===== config.mk =====
export PLATFORM = asap7
export DESIGN_NAME = kmeans_apb_sequencer
export DESIGN_NICKNAME = d
export VERILOG_FILES = /design/src/rtl/kmeans_apb_sequencer.sv
export SDC_FILE = /design/constraint.sdc
export NUM_CORES = 1
export LEC_CHECK = 0
export BUFFER_PORTS_ARGS = -buffer_cell BUFx2_ASAP7_75t_R
export CELL_PAD_IN_SITES_DETAIL_PLACEMENT = 0
export CELL_PAD_IN_SITES_GLOBAL_PLACEMENT = 1
export CORE_MARGIN = 1
export CORE_UTILIZATION = 41
export CORNER = BC
export CTS_BUF_LIST = BUFx16f_ASAP7_75t_R
export DETAILED_ROUTE_END_ITERATION = 6
export GPL_ROUTABILITY_DRIVEN = 0
export PLACE_DENSITY_LB_ADDON = 0.1
export SLEW_MARGIN = 15
export SYNTH_ARGS = -nofsm -noshare
export SYNTH_HDL_FRONTEND = slang
export SYNTH_SLANG_ARGS = --single-unit

===== constraint.sdc =====
# times in ps, capacitances in fF
create_clock -name clk -period 550 [get_ports clk]
set_clock_uncertainty 5 [all_clocks]
set_input_delay 27.5 -clock clk [delete_from_list [all_inputs] [get_ports clk]]
set_output_delay 27.5 -clock clk [all_outputs]
set_load 2 [all_outputs]

===== src/rtl/kmeans_apb_sequencer.sv =====
// kmeans_apb_sequencer: APB master running one full k-means job on
// k_means_top (centroid load, point load, go, irq wait, read-back).
module kmeans_apb_sequencer #(
  parameter int addrWidth     = 9,
  parameter int dataWidth     = 91,
  parameter int centroid_num  = 8,
  parameter int log2_cent_num = 3,
  parameter int irq_timeout   = 65535
) (
  input  logic                     clk,
  input  logic                     rst_n,
  input  logic                     start,
  input  logic [addrWidth-1:0]     first_addr,
  input  logic [addrWidth-1:0]     last_addr,
  output logic                     cent_rd_en,
  output logic [log2_cent_num-1:0] cent_rd_idx,
  input  logic [dataWidth-1:0]     cent_rd_data,
  output logic                     pt_rd_en,
  output logic [addrWidth-1:0]     pt_rd_addr,
  input  logic [dataWidth-1:0]     pt_rd_data,
  output logic [addrWidth-1:0]     paddr,
  output logic                     pwrite,
  output logic                     psel,
  output logic                     penable,
  output logic [dataWidth-1:0]     pwdata,
  input  logic [dataWidth-1:0]     prdata,
  input  logic                     pready,
  input  logic                     interupt,
  output logic                     busy,
  output logic                     res_valid,
  output logic [log2_cent_num-1:0] res_idx,
  output logic [dataWidth-1:0]     res_data,
  output logic                     done,
  output logic [1:0]               err_code
);

  localparam int TW = $clog2(irq_timeout + 1);

  localparam logic [addrWidth-1:0] A_GO    = addrWidth'(1);
  localparam logic [addrWidth-1:0] A_CENT  = addrWidth'(2);
  localparam logic [addrWidth-1:0] A_RADDR = addrWidth'(10);
  localparam logic [addrWidth-1:0] A_RDATA = addrWidth'(11);
  localparam logic [addrWidth-1:0] A_FIRST = addrWidth'(12);
  localparam logic [addrWidth-1:0] A_LAST  = addrWidth'(13);

  localparam logic [log2_cent_num-1:0] CI_ONE  = log2_cent_num'(1);
  localparam logic [log2_cent_num-1:0] CI_LAST =
    log2_cent_num'(centroid_num - 1);
  localparam logic [addrWidth:0] PT_ONE = (addrWidth + 1)'(1);
  localparam logic [TW-1:0]      TMO    = TW'(irq_timeout);
  localparam logic [TW-1:0]      T_ONE  = TW'(1);

  typedef enum logic [2:0] {
    IDLE, CHECK, PREP, CAPT, SETUP, ACCESS, WAIT_IRQ, DONE
  } state_e;

  typedef enum logic [2:0] {
    T_CENT, T_FIRST, T_LAST, T_RADDR, T_RDATA, T_GO, T_READ, T_FIN
  } xfer_e;

  state_e                   state_q, state_d;
  xfer_e                    xfer_q, xfer_d;
  logic [log2_cent_num-1:0] cidx_q, cidx_d;
  logic [addrWidth:0]       ptr_q, ptr_d;
  logic [TW-1:0]            cnt_q, cnt_d;
  logic [1:0]               err_d;
  logic [addrWidth-1:0]     first_q, last_q;
  logic                     irq_q;
  logic                     irq_rise;

  logic [addrWidth-1:0]     cap_addr;
  logic [dataWidth-1:0]     cap_data;
  logic                     cap_wr;

  assign irq_rise = interupt & ~irq_q;

  always_comb begin
    state_d = state_q;
    xfer_d  = xfer_q;
    cidx_d  = cidx_q;
    ptr_d   = ptr_q;
    cnt_d   = cnt_q;
    err_d   = err_code;
    unique case (state_q)
      IDLE: begin
        if (start) begin
          state_d = CHECK;
          err_d   = 2'd0;
        end
      end
      CHECK: begin
        if (last_q < first_q) begin
          state_d = DONE;
          err_d   = 2'd1;
        end else begin
          state_d = PREP;
          xfer_d  = T_CENT;
          cidx_d  = '0;
        end
      end
      PREP:  state_d = (xfer_q == T_FIN) ? DONE : CAPT;
      CAPT:  state_d = SETUP;
      SETUP: state_d = ACCESS;
      ACCESS: begin
        if (pready) begin
          state_d = PREP;
          unique case (xfer_q)
            T_CENT: begin
              if (cidx_q == CI_LAST) xfer_d = T_FIRST;
              else cidx_d = cidx_q + CI_ONE;
            end
            T_FIRST: xfer_d = T_LAST;
            T_LAST: begin
              xfer_d = T_RADDR;
              ptr_d  = {1'b0, first_q};
            end
            T_RADDR: xfer_d = T_RDATA;
            // compare before increment so last=511 never wraps
            T_RDATA: begin
              if (ptr_q[addrWidth-1:0] == last_q) begin
                xfer_d = T_GO;
              end else begin
                xfer_d = T_RADDR;
                ptr_d  = ptr_q + PT_ONE;
              end
            end
            T_GO: begin
              state_d = WAIT_IRQ;
              cnt_d   = '0;
            end
            T_READ: begin
              if (cidx_q == CI_LAST) xfer_d = T_FIN;
              else cidx_d = cidx_q + CI_ONE;
            end
            T_FIN: state_d = DONE;
          endcase
        end
      end
      WAIT_IRQ: begin
        cnt_d = cnt_q + T_ONE;
        if (irq_rise) begin
          state_d = PREP;
          xfer_d  = T_READ;
          cidx_d  = '0;
        end else if (cnt_q == TMO) begin
          state_d = DONE;
          err_d   = 2'd2;
        end
      end
      DONE: state_d = IDLE;
    endcase
  end

  always_comb begin
    cap_wr   = 1'b1;
    cap_addr = A_GO;
    cap_data = '0;
    unique case (xfer_q)
      T_CENT: begin
        cap_addr = A_CENT + addrWidth'(cidx_q);
        cap_data = cent_rd_data;
      end
      T_FIRST: begin
        cap_addr = A_FIRST;
        cap_data = dataWidth'(first_q);
      end
      T_LAST: begin
        cap_addr = A_LAST;
        cap_data = dataWidth'(last_q);
      end
      T_RADDR: begin
        cap_addr = A_RADDR;
        cap_data = dataWidth'(ptr_q);
      end
      T_RDATA: begin
        cap_addr = A_RDATA;
        cap_data = pt_rd_data;
      end
      T_GO: begin
        cap_addr = A_GO;
        cap_data = dataWidth'(1);
      end
      T_READ: begin
        cap_wr   = 1'b0;
        cap_addr = A_CENT + addrWidth'(cidx_q);
      end
      T_FIN: cap_wr = 1'b1;
    endcase
  end

  always_ff @(posedge clk) begin
    irq_q <= interupt;
  end

  always_ff @(posedge clk) begin
    if (!rst_n) begin
      state_q     <= IDLE;
      xfer_q      <= T_CENT;
      cidx_q      <= '0;
      ptr_q       <= '0;
      cnt_q       <= '0;
      first_q     <= '0;
      last_q      <= '0;
      cent_rd_en  <= 1'b0;
      cent_rd_idx <= '0;
      pt_rd_en    <= 1'b0;
      pt_rd_addr  <= '0;
      paddr       <= '0;
      pwrite      <= 1'b0;
      psel        <= 1'b0;
      penable     <= 1'b0;
      pwdata      <= '0;
      busy        <= 1'b0;
      res_valid   <= 1'b0;
      res_idx     <= '0;
      res_data    <= '0;
      done        <= 1'b0;
      err_code    <= 2'd0;
    end else begin
      state_q  <= state_d;
      xfer_q   <= xfer_d;
      cidx_q   <= cidx_d;
      ptr_q    <= ptr_d;
      cnt_q    <= cnt_d;
      err_code <= err_d;
      if (state_q == IDLE && start) begin
        first_q <= first_addr;
        last_q  <= last_addr;
      end
      cent_rd_en  <= (state_d == PREP) && (xfer_d == T_CENT);
      cent_rd_idx <= cidx_d;
      pt_rd_en    <= (state_d == PREP) && (xfer_d == T_RDATA);
      pt_rd_addr  <= ptr_d[addrWidth-1:0];
      psel        <= (state_d == SETUP) || (state_d == ACCESS);
      penable     <= (state_d == ACCESS);
      busy        <= (state_d != IDLE) && (state_d != DONE);
      done        <= (state_d == DONE);
      if (state_q == CAPT) begin
        paddr  <= cap_addr;
        pwdata <= cap_data;
        pwrite <= cap_wr;
      end
      res_valid <= (state_q == ACCESS) && pready && (xfer_q == T_READ);
      if ((state_q == ACCESS) && pready && (xfer_q == T_READ)) begin
        res_idx  <= cidx_q;
        res_data <= prdata;
      end
    end
  end

endmodule


==> insert_results.sql, run 1 <==
INSERT INTO impl_metrics (metric_group, metric, value, unit) VALUES
('cells_and_area', 'drive_gt1_share', '54.5', '%'),
('timing', 'slew_headroom', '33.2', '%'),
('cells_and_area', 'final_core_util', '54.9', '%'),
('timing', 'hold_ws', '4.21', 'ps'),
('worst_setup_path', 'critical_path.max_fanout', '52', ''),
('cells_and_area', 'antennaDiodeCount', '0', ''),
('floorplan', 'io_pins', '512', ''),
('placement', 'io_buffer_count', '506', ''),
('run_status', 'run_status', 'finished, final reports clean', ''),
('detailed_routing', 'drt_drc_violations_left', '0', ''),
('detailed_routing', 'num_vias', '15600', ''),
('detailed_routing', 'wl_final', '5.35', 'mm'),
('timing', 'period_share', '64.3', '%'),
('power', 'max-vdd-ir-drop', '2.90', 'mV'),
('floorplan', 'die_x', '22.5', 'um'),
('timing', 'timing.setup.tns', '0', 'ps'),
('floorplan', 'placementRows', '75', ''),
('detailed_routing', 'antenna_left', '0', ''),
('detailed_routing', 'wl_m3', '2.35', 'mm'),
('timing', 'clock.fmax', '2830', 'MHz'),
('cells_and_area', 'area_growth', '32.2', '%'),
('grt', 'grt_pass1_wl', '7.86', 'mm'),
('grt', 'gr-total-overflow', '0', ''),
('cells_and_area', 'layoutNonFillerInstCount', '2124', ''),
('clock_tree', 'worst_skew_pair.late_latency', '55', 'ps'),
('yosys', 'async_reset_ff_share', '0', '%'),
('timing', 'timing_hold_violations_final', '0', ''),
('power', 'pwr_density_cell', '8340', 'nW/um^2'),
('timing', 'worst_pin_slew', '214', 'ps'),
('timing', 'report.final.slew_viol_count', '0', ''),
('cells_and_area', 'filler_cell_count', '2241', ''),
('floorplan', 'die_area', '506', 'sq um'),
('job', 'max_cap_violations', '0', ''),
('worst_setup_path', 'worst_path_required_time', '590', 'ps'),
('timing', 'period_needed', '354', 'ps'),
('yosys', 'synthesis.area_per_instance', '0.128', 'sq um'),
('detailed_routing', 'vias_per_cell', '7.32', ''),
('power', 'p_total', '1.90', 'mW'),
('floorplan', 'die_h', '22.5', 'um'),
('yosys', 'netlist.area_leader.share', '42.8', '%'),
('worst_setup_path', 'endpoint_kind', 'flop', ''),
('placement', 'placed_instances', '1874', ''),
('clock_tree', 'cts_post_setup_buffers_inserted', '0', ''),
('detailed_routing', 'routedLengthm2', '1.91', 'mm'),
('clock_tree', 'clock_sinks', '253', ''),
('yosys', 'synth-seq-area-share', '42.8', '%'),
('timing', 'rsz_0062_raised_after_global_routing', 'no', ''),
('detailed_routing', 'drt_first_pass_iters', '4', ''),
('hold_path', 'worstHoldPathType', 'in -> reg', ''),
('yosys', 'yosysMostFrequentCell', 'DFFHQNx1_ASAP7_75t_R', ''),
('clock_tree', 'ctsRootBufferMaster', 'BUFx16f_ASAP7_75t_R', ''),
('clock_tree', 'numCtsBuffers', '15', ''),
('placement', 'post-dp-hpwl', '3.83', 'mm'),
('power', 'power.static_leakage', '152', 'nW'),
('clock_tree', 'cts.htree.levels', '1', ''),
('yosys', 'yosysWarningCount', '1', ''),
('detailed_routing', 'm4_length', '695', 'um'),
('grt', 'largest_net_degree_at_the_start_of_global_routing', '118', ''),
('floorplan', 'coreArea', '414', 'sq um'),
('yosys', 'yosys-top-cells-area', 'DFFHQNx1_ASAP7_75t_R (43%), OA211x2_ASAP7_75t_R (15%), AO221x1_ASAP7_75t_R (7.5%)', ''),
('clock_tree', 'clock_tree_from_tritoncts', 'built', ''),
('worst_setup_path', 'crit_path_kind', 'reg -> reg', ''),
('yosys', 'syn-instance-count', '1347', ''),
('yosys', 'postSynth.topFlopCell', 'DFFHQNx1_ASAP7_75t_R', ''),
('yosys', 'synth.distinct_cells', '29', ''),
('clock_tree', 'clk_pin_slew_worst_paths', '15', 'ps'),
('yosys', 'ys_seq_elements', '253', ''),
('worst_setup_path', 'critical_path.startpoint_type', 'flop', ''),
('yosys', 'ys_top_cells_by_count', 'DFFHQNx1_ASAP7_75t_R (253), INVx1_ASAP7_75t_R (250), OA211x2_ASAP7_75t_R (224)', ''),
('yosys', 'synth_area', '172', 'sq um'),
('grt', 'first_global_vias', '14100', ''),
('cells_and_area', 'final_nets', '2264', ''),
('grt', 'gr-usage-all-layers', '12.1', '%'),
('clock_tree', 'cts-root-to-sink-buffers', '3', ''),
('worst_setup_path', 'critPathArrivalTime', '394', 'ps'),
('timing', 'report.final.setup_viol', '0', ''),
('detailed_routing', 'detail_route.iter0.violations', '544', ''),
('yosys', 'post-synth-top-area-cell', 'DFFHQNx1_ASAP7_75t_R', ''),
('floorplan', 'initial_cell_density_of_the_core', '41.6', '%'),
('detailed_routing', 'route.detailed.wl_per_inst', '2.52', 'um');
sequential cells by signal (all words and copies together), names as in the netlist, 3 cells and up:
name and flops:
pwdata 91, res_data 91, cnt_q 16, ptr_q 10
first_q 9, last_q 9, paddr 4, cidx_q 3
res_idx 3, state_q 3, xfer_q 3
placed cells by master (no fill, tap or decap), types with 10 or more instances in the layout:
| cell | count |
|---|---|
| BUFx2_ASAP7_75t_R | 726 |
| DFFHQNx1_ASAP7_75t_R | 253 |
| INVx1_ASAP7_75t_R | 251 |
| OA211x2_ASAP7_75t_R | 224 |
| AO21x1_ASAP7_75t_R | 144 |
| AO221x1_ASAP7_75t_R | 89 |
| OA21x2_ASAP7_75t_R | 31 |
| AND2x2_ASAP7_75t_R | 29 |
| OR3x1_ASAP7_75t_R | 28 |
| NOR2x1_ASAP7_75t_R | 22 |
| BUFx16f_ASAP7_75t_R | 21 |
| AND3x1_ASAP7_75t_R | 20 |
| NAND2x1_ASAP7_75t_R | 19 |
| OR4x1_ASAP7_75t_R | 12 |
| OAI22x1_ASAP7_75t_R | 11 |
| XOR2x2_ASAP7_75t_R | 10 |
| AND4x1_ASAP7_75t_R | 10 |
stage by stage:
stage	setup WS, ps	instance area (sq um)
after floorplan	308	172
after CTS	203	226
final	196	228
after global placement	204	204
after global routing	180	228
after detailed placement	201	204
final cells by class:
class,count,area (sq um),share of cell area (%)
clock buffer,15,4.81,2.11
inverter,250,10.9,4.80
tap,150,4.37,1.92
sequential,253,73.8,32.4
timing repair buffer,739,55.6,24.4
multi-input combinational,704,77.5,34.0
clock inverter,8,0.496,0.218
tie,5,0.219,0.0961
report_power, final:
group	internal [mW]	total (mW)	switching, mW	leakage [nW]
logic	0.286	0.539	0.253	105
registers	0.808	0.854	0.0461	41.6
clock network	0.255	0.505	0.250	5.19
kinds of logic after synthesis:
logic type | after synthesis | synth area share [%]
XOR/XNOR | 14 | 1.30
other | 1 | 0.0254
adder cells (fa/ha/maj) | 2 | 0.152
AND/OR/NAND/NOR | 156 | 8.16
AO/OA/AOI/OAI | 532 | 35.2
flip-flops | 253 | 42.8
buffers and inverters | 389 | 12.3
metal layers:
layer	track usage, %	vias to the layer above	part of all wire [%]
M1	-	5963	-
M2	27.4	8003	36
M3	22.7	1217	44
M4	4.64	371	13
M5	4.51	2	7.4
M6	0	0	0
M7	0	-	0
critical path, cell delays in order (launching register included):
cell                  delay [ps]
DFFHQNx1_ASAP7_75t_R          63
INVx1_ASAP7_75t_R             25
AND3x1_ASAP7_75t_R            25
AND2x2_ASAP7_75t_R            55
NAND2x2_ASAP7_75t_R           76
BUFx6f_ASAP7_75t_R            37
OA211x2_ASAP7_75t_R           31
worst paths after layout:
check | startpoint | endpoint | slack (ps) | depth (start not counted)
max reg2reg | state_q[0]$_SDFF_PN0_ | res_data[25]$_SDFFE_PN0P_ | 196 | 6
max | state_q[0]$_SDFF_PN0_ | res_data[25]$_SDFFE_PN0P_ | 196 | 6
min reg2reg | paddr[1]$_SDFFE_PN0P_ | paddr[1]$_SDFFE_PN0P_ | 40 | 1
min | prdata[77] | res_data[77]$_SDFFE_PN0P_ | 4 | 3
timing repair:
item	4_1_cts	5_1_grt
hold buffers	221	0
hold endpoints to repair	110	0
gates resized for setup	0	0
No activity file was read; power rests on OpenSTA's default activity.
==> run 2: changes to the inputs <==
--- a/config.mk
+++ b/config.mk
@@ -5,11 +5,12 @@
 export SDC_FILE = /design/constraint.sdc
 export NUM_CORES = 1
 export LEC_CHECK = 0
+export ABC_AREA = 1
 export BUFFER_PORTS_ARGS = -buffer_cell BUFx2_ASAP7_75t_R
 export CELL_PAD_IN_SITES_DETAIL_PLACEMENT = 0
 export CELL_PAD_IN_SITES_GLOBAL_PLACEMENT = 1
 export CORE_MARGIN = 1
-export CORE_UTILIZATION = 41
+export CORE_UTILIZATION = 39
 export CORNER = BC
 export CTS_BUF_LIST = BUFx16f_ASAP7_75t_R
 export DETAILED_ROUTE_END_ITERATION = 6
==> constraint.sdc (replaced) <==
# times in ps, capacitances in fF
create_clock -name clk -period 355 [get_ports clk]
set_clock_uncertainty 5 [all_clocks]
set_input_delay 17.75 -clock clk [delete_from_list [all_inputs] [get_ports clk]]
set_output_delay 17.75 -clock clk [all_outputs]
set_load 2 [all_outputs]
==> insert_results.sql, run 2 <==
INSERT INTO impl_metrics (metric_group, metric, value, unit) VALUES
('clock_tree', 'ctsRootBufferMaster', 'BUFx16f_ASAP7_75t_R', ''),
('clock_tree', 'clock_sinks', '253', ''),
('clock_tree', 'worst_skew_pair.late_latency', '58', 'ps'),
('yosys', 'postSynth.topFlopCell', 'DFFHQNx1_ASAP7_75t_R', ''),
('timing', 'report.final.setup_viol', '0', ''),
('floorplan', 'placementRows', '80', ''),
('detailed_routing', 'routedLengthm2', '2.10', 'mm'),
('job', 'max_cap_violations', '0', ''),
('grt', 'first_global_vias', '15400', ''),
('detailed_routing', 'route.detailed.wl_per_inst', '2.14', 'um'),
('grt', 'gr-total-overflow', '0', ''),
('detailed_routing', 'wl_m3', '2.70', 'mm'),
('cells_and_area', 'postLayoutCellArea', '276', 'sq um'),
('yosys', 'netlist.area_leader.share', '39.8', '%'),
('cells_and_area', 'antennaDiodeCount', '0', ''),
('power', 'max-vdd-ir-drop', '8.49', 'mV'),
('cells_and_area', 'commonest_cells_after_routing_fill_and_taps_aside', 'BUFx2_ASAP7_75t_R (1,196), OA21x2_ASAP7_75t_R (383), INVx1_ASAP7_75t_R (277)', ''),
('floorplan', 'die_h', '23.8', 'um'),
('placement', 'placed_area', '219', 'sq um'),
('yosys', 'synth-seq-area-share', '39.8', '%'),
('cells_and_area', 'filler_cell_count', '2569', ''),
('yosys', 'async_reset_ff_share', '0', '%'),
('timing', 'period_share', '94.9', '%'),
('detailed_routing', 'vias_per_cell', '6.52', ''),
('timing', 'report.final.slew_viol_count', '0', ''),
('detailed_routing', 'num_vias', '18000', ''),
('timing', 'timing.setup.tns', '0', 'ps'),
('floorplan', 'initial_cell_density_of_the_core', '39.4', '%'),
('yosys', 'synth.distinct_cells', '42', ''),
('cells_and_area', 'drive_gt1_share', '65.9', '%'),
('worst_setup_path', 'critPathArrivalTime', '383', 'ps'),
('detailed_routing', 'highest_layer', 'M7', ''),
('detailed_routing', 'm4_length', '740', 'um'),
('worst_setup_path', 'critical_path.startpoint_type', 'flop', ''),
('clock_tree', 'clk_pin_slew_worst_paths', '13', 'ps'),
('worst_setup_path', 'critical_path.max_fanout', '91', ''),
('yosys', 'synth_area', '185', 'sq um'),
('worst_setup_path', 'endpoint_kind', 'flop', ''),
('cells_and_area', 'final_nets', '2885', ''),
('placement', 'post-dp-hpwl', '4.00', 'mm'),
('yosys', 'ys_top_cells_by_count', 'OA21x2_ASAP7_75t_R (383), INVx1_ASAP7_75t_R (273), DFFHQNx1_ASAP7_75t_R (253)', ''),
('placement', 'io_buffer_count', '506', ''),
('hold_path', 'worstHoldPathType', 'in -> reg', ''),
('grt', 'largest_net_degree_at_the_start_of_global_routing', '97', ''),
('floorplan', 'die_area', '566', 'sq um'),
('yosys', 'post-synth-top-area-cell', 'DFFHQNx1_ASAP7_75t_R', ''),
('clock_tree', 'cts_resized', '0', ''),
('timing', 'worst_pin_slew', '242', 'ps'),
('floorplan', 'die_x', '23.8', 'um'),
('grt', 'grt_pass1_wl', '8.42', 'mm'),
('placement', 'placement.setup.worst_slack', '67.6', 'ps'),
('timing', 'timing_hold_violations_final', '0', ''),
('detailed_routing', 'antenna_left', '0', ''),
('timing', 'slew_headroom', '24.4', '%'),
('clock_tree', 'clock_tree_from_tritoncts', 'built', ''),
('run_status', 'run_status', 'finished, final reports clean', ''),
('yosys', 'yosysMostFrequentCell', 'OA21x2_ASAP7_75t_R', ''),
('timing', 'rsz_0062_raised_after_global_routing', 'no', ''),
('timing', 'clock.fmax', '2970', 'MHz'),
('yosys', 'yosys-top-cells-area', 'DFFHQNx1_ASAP7_75t_R (40%), OA21x2_ASAP7_75t_R (21%), INVx1_ASAP7_75t_R (6.4%)', ''),
('cells_and_area', 'top_regs', 'pwdata: 91 flops, res_data: 91 flops, cnt_q: 16 flops', ''),
('detailed_routing', 'drt_first_pass_iters', '4', ''),
('detailed_routing', 'drt_drc_violations_left', '0', ''),
('power', 'pwr_density_cell', '15500', 'nW/um^2'),
('floorplan', 'io_pins', '512', ''),
('floorplan', 'coreArea', '470', 'sq um'),
('detailed_routing', 'wl_final', '5.90', 'mm'),
('detailed_routing', 'detail_route.iter0.violations', '262', ''),
('timing', 'period_needed', '337', 'ps'),
('clock_tree', 'numCtsBuffers', '16', ''),
('yosys', 'yosysWarningCount', '1', ''),
('cells_and_area', 'area_growth', '48.9', '%'),
('power', 'power.static_leakage', '186', 'nW'),
('timing', 'final.setup.worst_slack', '18.2', 'ps'),
('yosys', 'syn-instance-count', '1472', ''),
('worst_setup_path', 'crit_path_kind', 'reg -> reg', ''),
('yosys', 'ys_seq_elements', '253', ''),
('grt', 'gr-usage-all-layers', '11.6', '%'),
('yosys', 'synthesis.area_per_instance', '0.126', 'sq um'),
('clock_tree', 'cts.htree.levels', '1', ''),
('cells_and_area', 'layout.cells.most_common', 'BUFx2_ASAP7_75t_R', ''),
('clock_tree', 'cts-root-to-sink-buffers', '3', ''),
('worst_setup_path', 'worst_path_required_time', '401', 'ps');
-- run 2: cell types whose count changed after synthesis, sizes merged, moves of 37 or more --
cell   delta
OA21    +352
OA211   -201
AO21    -109
AO221    -81
AO22     +78
NAND2    +53
INV      +37
-- run 2: power breakdown --
part / switching [mW] / internal (mW) / total, mW / leakage, nW
logic: 0.984 / 1.03 / 2.01 / 139
clock network: 0.416 / 0.449 / 0.866 / 5.97
registers: 0.102 / 1.30 / 1.41 / 41.6
-- run 2: layer usage --
metal,vias to the layer above,track usage [%]
M3,1077,22.3
M7,-,0.0694
M5,2,3.64
M2,9494,26.1
M6,2,0.0218
M1,7096,-
M4,319,4.68
-- run 2: cell families after synthesis --
| logic type | after synthesis | synth area share (%) |
|---|---|---|
| buf+inv | 405 | 12.2 |
| xor+xnor | 16 | 1.39 |
| simple gates | 177 | 9.62 |
| other cells | 1 | 0.0236 |
| fa+ha+maj | 2 | 0.142 |
| compound gates | 618 | 36.8 |
| flops | 253 | 39.8 |
-- run 2: timing repair --
action,in CTS,in global routing
setup buffers,0,0
hold endpoints to repair,202,74
hold buffers,414,277
-- run 2: worst max-delay path, cell delays in order, from the launching register on --
cell and delay (ps):
DFFHQNx1_ASAP7_75t_R 64, AND2x2_ASAP7_75t_R 40, NAND2x1_ASAP7_75t_R 19, INVx1_ASAP7_75t_R 10, BUFx6f_ASAP7_75t_R 19, AO22x1_ASAP7_75t_R 53
BUFx2_ASAP7_75t_R 15, OA21x2_ASAP7_75t_R 16, BUFx2_ASAP7_75t_R 15
-- run 2: layout make-up --
| class | instances | area [sq um] | share of cell area (%) |
|---|---|---|---|
| Clock inverter | 11 | 0.700 | 0.254 |
| Sequential cell | 253 | 73.8 | 26.7 |
| Tap cell | 160 | 4.67 | 1.69 |
| Timing Repair Buffer | 1213 | 89.2 | 32.3 |
| Tie cell | 5 | 0.219 | 0.0793 |
| Multi-Input combinational cell | 813 | 88.9 | 32.2 |
| Clock buffer | 17 | 5.45 | 1.98 |
| Inverter | 287 | 12.9 | 4.67 |
-- run 2: through the flow --
stage | power, mW | hold slack [ps] | instances | util [%]
floorplan | 2.73 | 3.55 | 1476 | -
global placement | 3.02 | 17.0 | 2040 | 46.7
detailed placement | 3.01 | 17.2 | 2040 | 46.7
CTS | 4.02 | -20.0 | 2482 | 54.4
global route | 4.42 | 1.05 | 2759 | 58.7
finish | 4.28 | 2.08 | 2759 | 58.7
-- run 2: worst paths after layout --
kind              cells past startpoint  slack (ps)                    from                      end
setup / recovery                      8          18    xfer_q[0]$_SDFF_PN0_  pwdata[65]$_SDFFE_PN0P_
hold / removal                        4           2           pt_rd_data[0]   pwdata[0]$_SDFFE_PN0P_
setup reg to reg                      8          18    xfer_q[0]$_SDFF_PN0_  pwdata[65]$_SDFFE_PN0P_
hold reg to reg                       2          35  cnt_q[15]$_SDFFE_PN0P_   cnt_q[15]$_SDFFE_PN0P_
==> run 3: changes to the inputs <==
--- a/config.mk
+++ b/config.mk
@@ -16,6 +16,7 @@
 export DETAILED_ROUTE_END_ITERATION = 6
 export GPL_ROUTABILITY_DRIVEN = 0
 export PLACE_DENSITY_LB_ADDON = 0.1
+export REMOVE_ABC_BUFFERS = 1
 export SLEW_MARGIN = 15
 export SYNTH_ARGS = -nofsm -noshare
 export SYNTH_HDL_FRONTEND = slang
==> insert_results.sql, run 3 (same netlist as run 2, synthesis figures left out) <==
INSERT INTO impl_metrics (metric_group, metric, value, unit) VALUES
('run_status', 'run_status', 'finished, final reports clean', ''),
('cells_and_area', 'commonest_cells_after_routing_fill_and_taps_aside', 'BUFx2_ASAP7_75t_R (1,198), OA21x2_ASAP7_75t_R (383), INVx1_ASAP7_75t_R (272)', ''),
('grt', 'first_global_vias', '15700', ''),
('floorplan', 'coreArea', '470', 'sq um'),
('timing', 'period_needed', '307', 'ps'),
('detailed_routing', 'vias_per_cell', '6.57', ''),
('power', 'p_total', '4.34', 'mW'),
('detailed_routing', 'wl_final', '6.11', 'mm'),
('grt', 'largest_net_degree_at_the_start_of_global_routing', '96', ''),
('detailed_routing', 'num_vias', '18200', ''),
('timing', 'rsz_0062_raised_after_global_routing', 'no', ''),
('worst_setup_path', 'critPathMaxStageDelay', '65', 'ps'),
('placement', 'placed_area', '220', 'sq um'),
('timing', 'clock.fmax', '3260', 'MHz'),
('worst_setup_path', 'cp_top_family', 'buffers and inverters', ''),
('worst_setup_path', 'worst_r2r_path_depth', '8', ''),
('timing', 'report.final.setup_viol', '0', ''),
('detailed_routing', 'antenna_left', '0', ''),
('cells_and_area', 'drive_gt1_share', '66.1', '%'),
('worst_setup_path', 'critical_path_buf_inv_count', '4', ''),
('power', 'max-vdd-ir-drop', '9.04', 'mV'),
('clock_tree', 'ctsRootBufferMaster', 'BUFx16f_ASAP7_75t_R', ''),
('placement', 'placed_instances', '2044', ''),
('timing', 'hold_ws', '3.89', 'ps'),
('cells_and_area', 'layoutNonFillerInstCount', '2764', ''),
('timing', 'report.final.slew_viol_count', '0', ''),
('floorplan', 'die_h', '23.8', 'um'),
('grt', 'gr-total-overflow', '0', ''),
('grt', 'grt_pass1_wl', '8.72', 'mm'),
('hold_path', 'hold_path_end', 'busy$_SDFF_PN0_', ''),
('timing', 'worst_pin_slew', '142', 'ps'),
('floorplan', 'io_pins', '512', ''),
('cells_and_area', 'layout.cells.most_common', 'BUFx2_ASAP7_75t_R', ''),
('floorplan', 'die_area', '566', 'sq um'),
('worst_setup_path', 'rrSetupSlack', '48', 'ps'),
('cells_and_area', 'area.sequential', '73.8', 'sq um'),
('timing', 'slew_headroom', '55.5', '%'),
('worst_setup_path', 'critPathArrivalTime', '352', 'ps'),
('power', 'power.static_leakage', '188', 'nW'),
('clock_tree', 'worst_skew_pair.late_latency', '58', 'ps'),
('timing', 'final.setup.worst_slack', '47.9', 'ps'),
('grt', 'gr-usage-all-layers', '12.1', '%'),
('timing', 'timing.setup.tns', '0', 'ps'),
('cells_and_area', 'postLayoutCellArea', '277', 'sq um'),
('worst_setup_path', 'critical_path.max_fanout', '81', ''),
('cells_and_area', 'final_nets', '2891', ''),
('cells_and_area', 'area_growth', '49.6', '%'),
('clock_tree', 'cts_resized', '0', ''),
('detailed_routing', 'drt_drc_violations_left', '0', ''),
('clock_tree', 'cts_post_setup_buffers_inserted', '0', ''),
('worst_setup_path', 'endpoint_kind', 'flop', ''),
('cells_and_area', 'final_core_util', '59.0', '%'),
('cells_and_area', 'multi_input_area', '88.9', 'sq um'),
('hold_path', 'hold_start', 'start', ''),
('placement', 'post-dp-hpwl', '4.22', 'mm'),
('worst_setup_path', 'critical_path.startpoint_type', 'flop', ''),
('floorplan', 'die_x', '23.8', 'um'),
('detailed_routing', 'drt_first_pass_iters', '4', ''),
('worst_setup_path', 'worst_path_required_time', '400', 'ps'),
('worst_setup_path', 'timing.rr.end', 'pwdata[76]$_SDFFE_PN0P_', ''),
('floorplan', 'placementRows', '80', ''),
('placement', 'placement.setup.worst_slack', '75.3', 'ps'),
('clock_tree', 'cts.htree.levels', '1', ''),
('cells_and_area', 'antennaDiodeCount', '0', ''),
('cells_and_area', 'filler_cell_count', '2659', ''),
('hold_path', 'worst_hold_path.num_cells', '5', ''),
('clock_tree', 'clock_sinks', '253', ''),
('worst_setup_path', 'crit_top_cell', 'BUFx2_ASAP7_75t_R', ''),
('job', 'max_cap_violations', '0', ''),
('clock_tree', 'cts-root-to-sink-buffers', '3', ''),
('worst_setup_path', 'timing.critical_path.cells', 'AND2x2 -> NAND2x1 -> INVx2 -> BUFx6f -> AO22x1 -> BUFx2 -> OA21x2 -> BUFx2', ''),
('worst_setup_path', 'cpMaxStageDelayCell', 'DFFHQNx1_ASAP7_75t_R', ''),
('hold_path', 'worstHoldPathType', 'in -> reg', ''),
('timing', 'timing_hold_violations_final', '0', ''),
('clock_tree', 'cts.hold.buffers_added', '417', ''),
('worst_setup_path', 'critPathLaunch', 'xfer_q[0]$_SDFF_PN0_', ''),
('clock_tree', 'clock_tree_from_tritoncts', 'built', ''),
('clock_tree', 'numCtsBuffers', '16', ''),
('worst_setup_path', 'crit_path_kind', 'reg -> reg', ''),
('cells_and_area', 'top_regs', 'pwdata: 91 flops, res_data: 91 flops, cnt_q: 16 flops', ''),
('clock_tree', 'clk_pin_slew_worst_paths', '18', 'ps'),
('detailed_routing', 'detail_route.iter0.violations', '284', ''),
('worst_setup_path', 'r2r-start', 'xfer_q[0]$_SDFF_PN0_', ''),
('power', 'pwr_density_cell', '15700', 'nW/um^2'),
('timing', 'period_share', '86.5', '%'),
('detailed_routing', 'route.detailed.wl_per_inst', '2.21', 'um'),
('placement', 'io_buffer_count', '506', ''),
('floorplan', 'initial_cell_density_of_the_core', '39.4', '%');
-- run 3: changes by cell type in the layout (fill, tap and decap cells not counted) --
cell / previous run / this run
BUFx16f_ASAP7_75t_R: 17 / 19
BUFx2_ASAP7_75t_R: 1196 / 1198
BUFx3_ASAP7_75t_R: 7 / 11
CKINVDCx14_ASAP7_75t_R: 0 / 1
INVx1_ASAP7_75t_R: 277 / 272
INVx2_ASAP7_75t_R: 10 / 13
INVx3_ASAP7_75t_R: 9 / 8
INVx8_ASAP7_75t_R: 1 / 0
-- run 3: worst register-to-register path, delay by kind of cell (launching register included) --
kind | cells | stage delay (ps)
simple gates | 2 | 60
compound gates | 2 | 90
flops | 1 | 65
buf+inv | 4 | 78
-- run 3: area by class of cell --
type | count | area share (%)
tie cells | 5 | 0.0789
clock inverters | 8 | 0.300
flip-flops and latches | 253 | 26.6
multi-input cells | 813 | 32.1
inverters | 287 | 4.66
well taps | 160 | 1.68
repair buffers | 1219 | 32.4
clock buffers | 19 | 2.20
-- run 3: routing by layer --
layer	track usage (%)	vias up	routed length (um)
M2	26.5	9516	2070
M7	0	-	0
M5	4.47	0	409
M4	4.13	371	761
M3	24.1	1178	2860
M1	-	7107	-
M6	0	0	0
-- run 3: worst max path at each step --
stage | endpoint | slack (ps) | depth (start not counted)
2_1_floorplan | paddr[3]$_SDFFE_PN0P_ | -234 | 5
5_1_grt | res_data[88]$_SDFFE_PN0P_ | 47 | 9
3_3_place_gp | res_data[64]$_SDFFE_PN0P_ | 80 | 8
6_report | pwdata[76]$_SDFFE_PN0P_ | 48 | 8
3_5_place_dp | res_data[88]$_SDFFE_PN0P_ | 75 | 8
4_1_cts | res_data[69]$_SDFFE_PN0P_ | 62 | 9
-- run 3: power breakdown --
part | total, mW | switching [mW] | internal [mW]
logic | 2.01 | 0.991 | 1.01
clock network | 0.930 | 0.429 | 0.501
registers | 1.40 | 0.101 | 1.30
total | 4.34 | 1.52 | 2.82
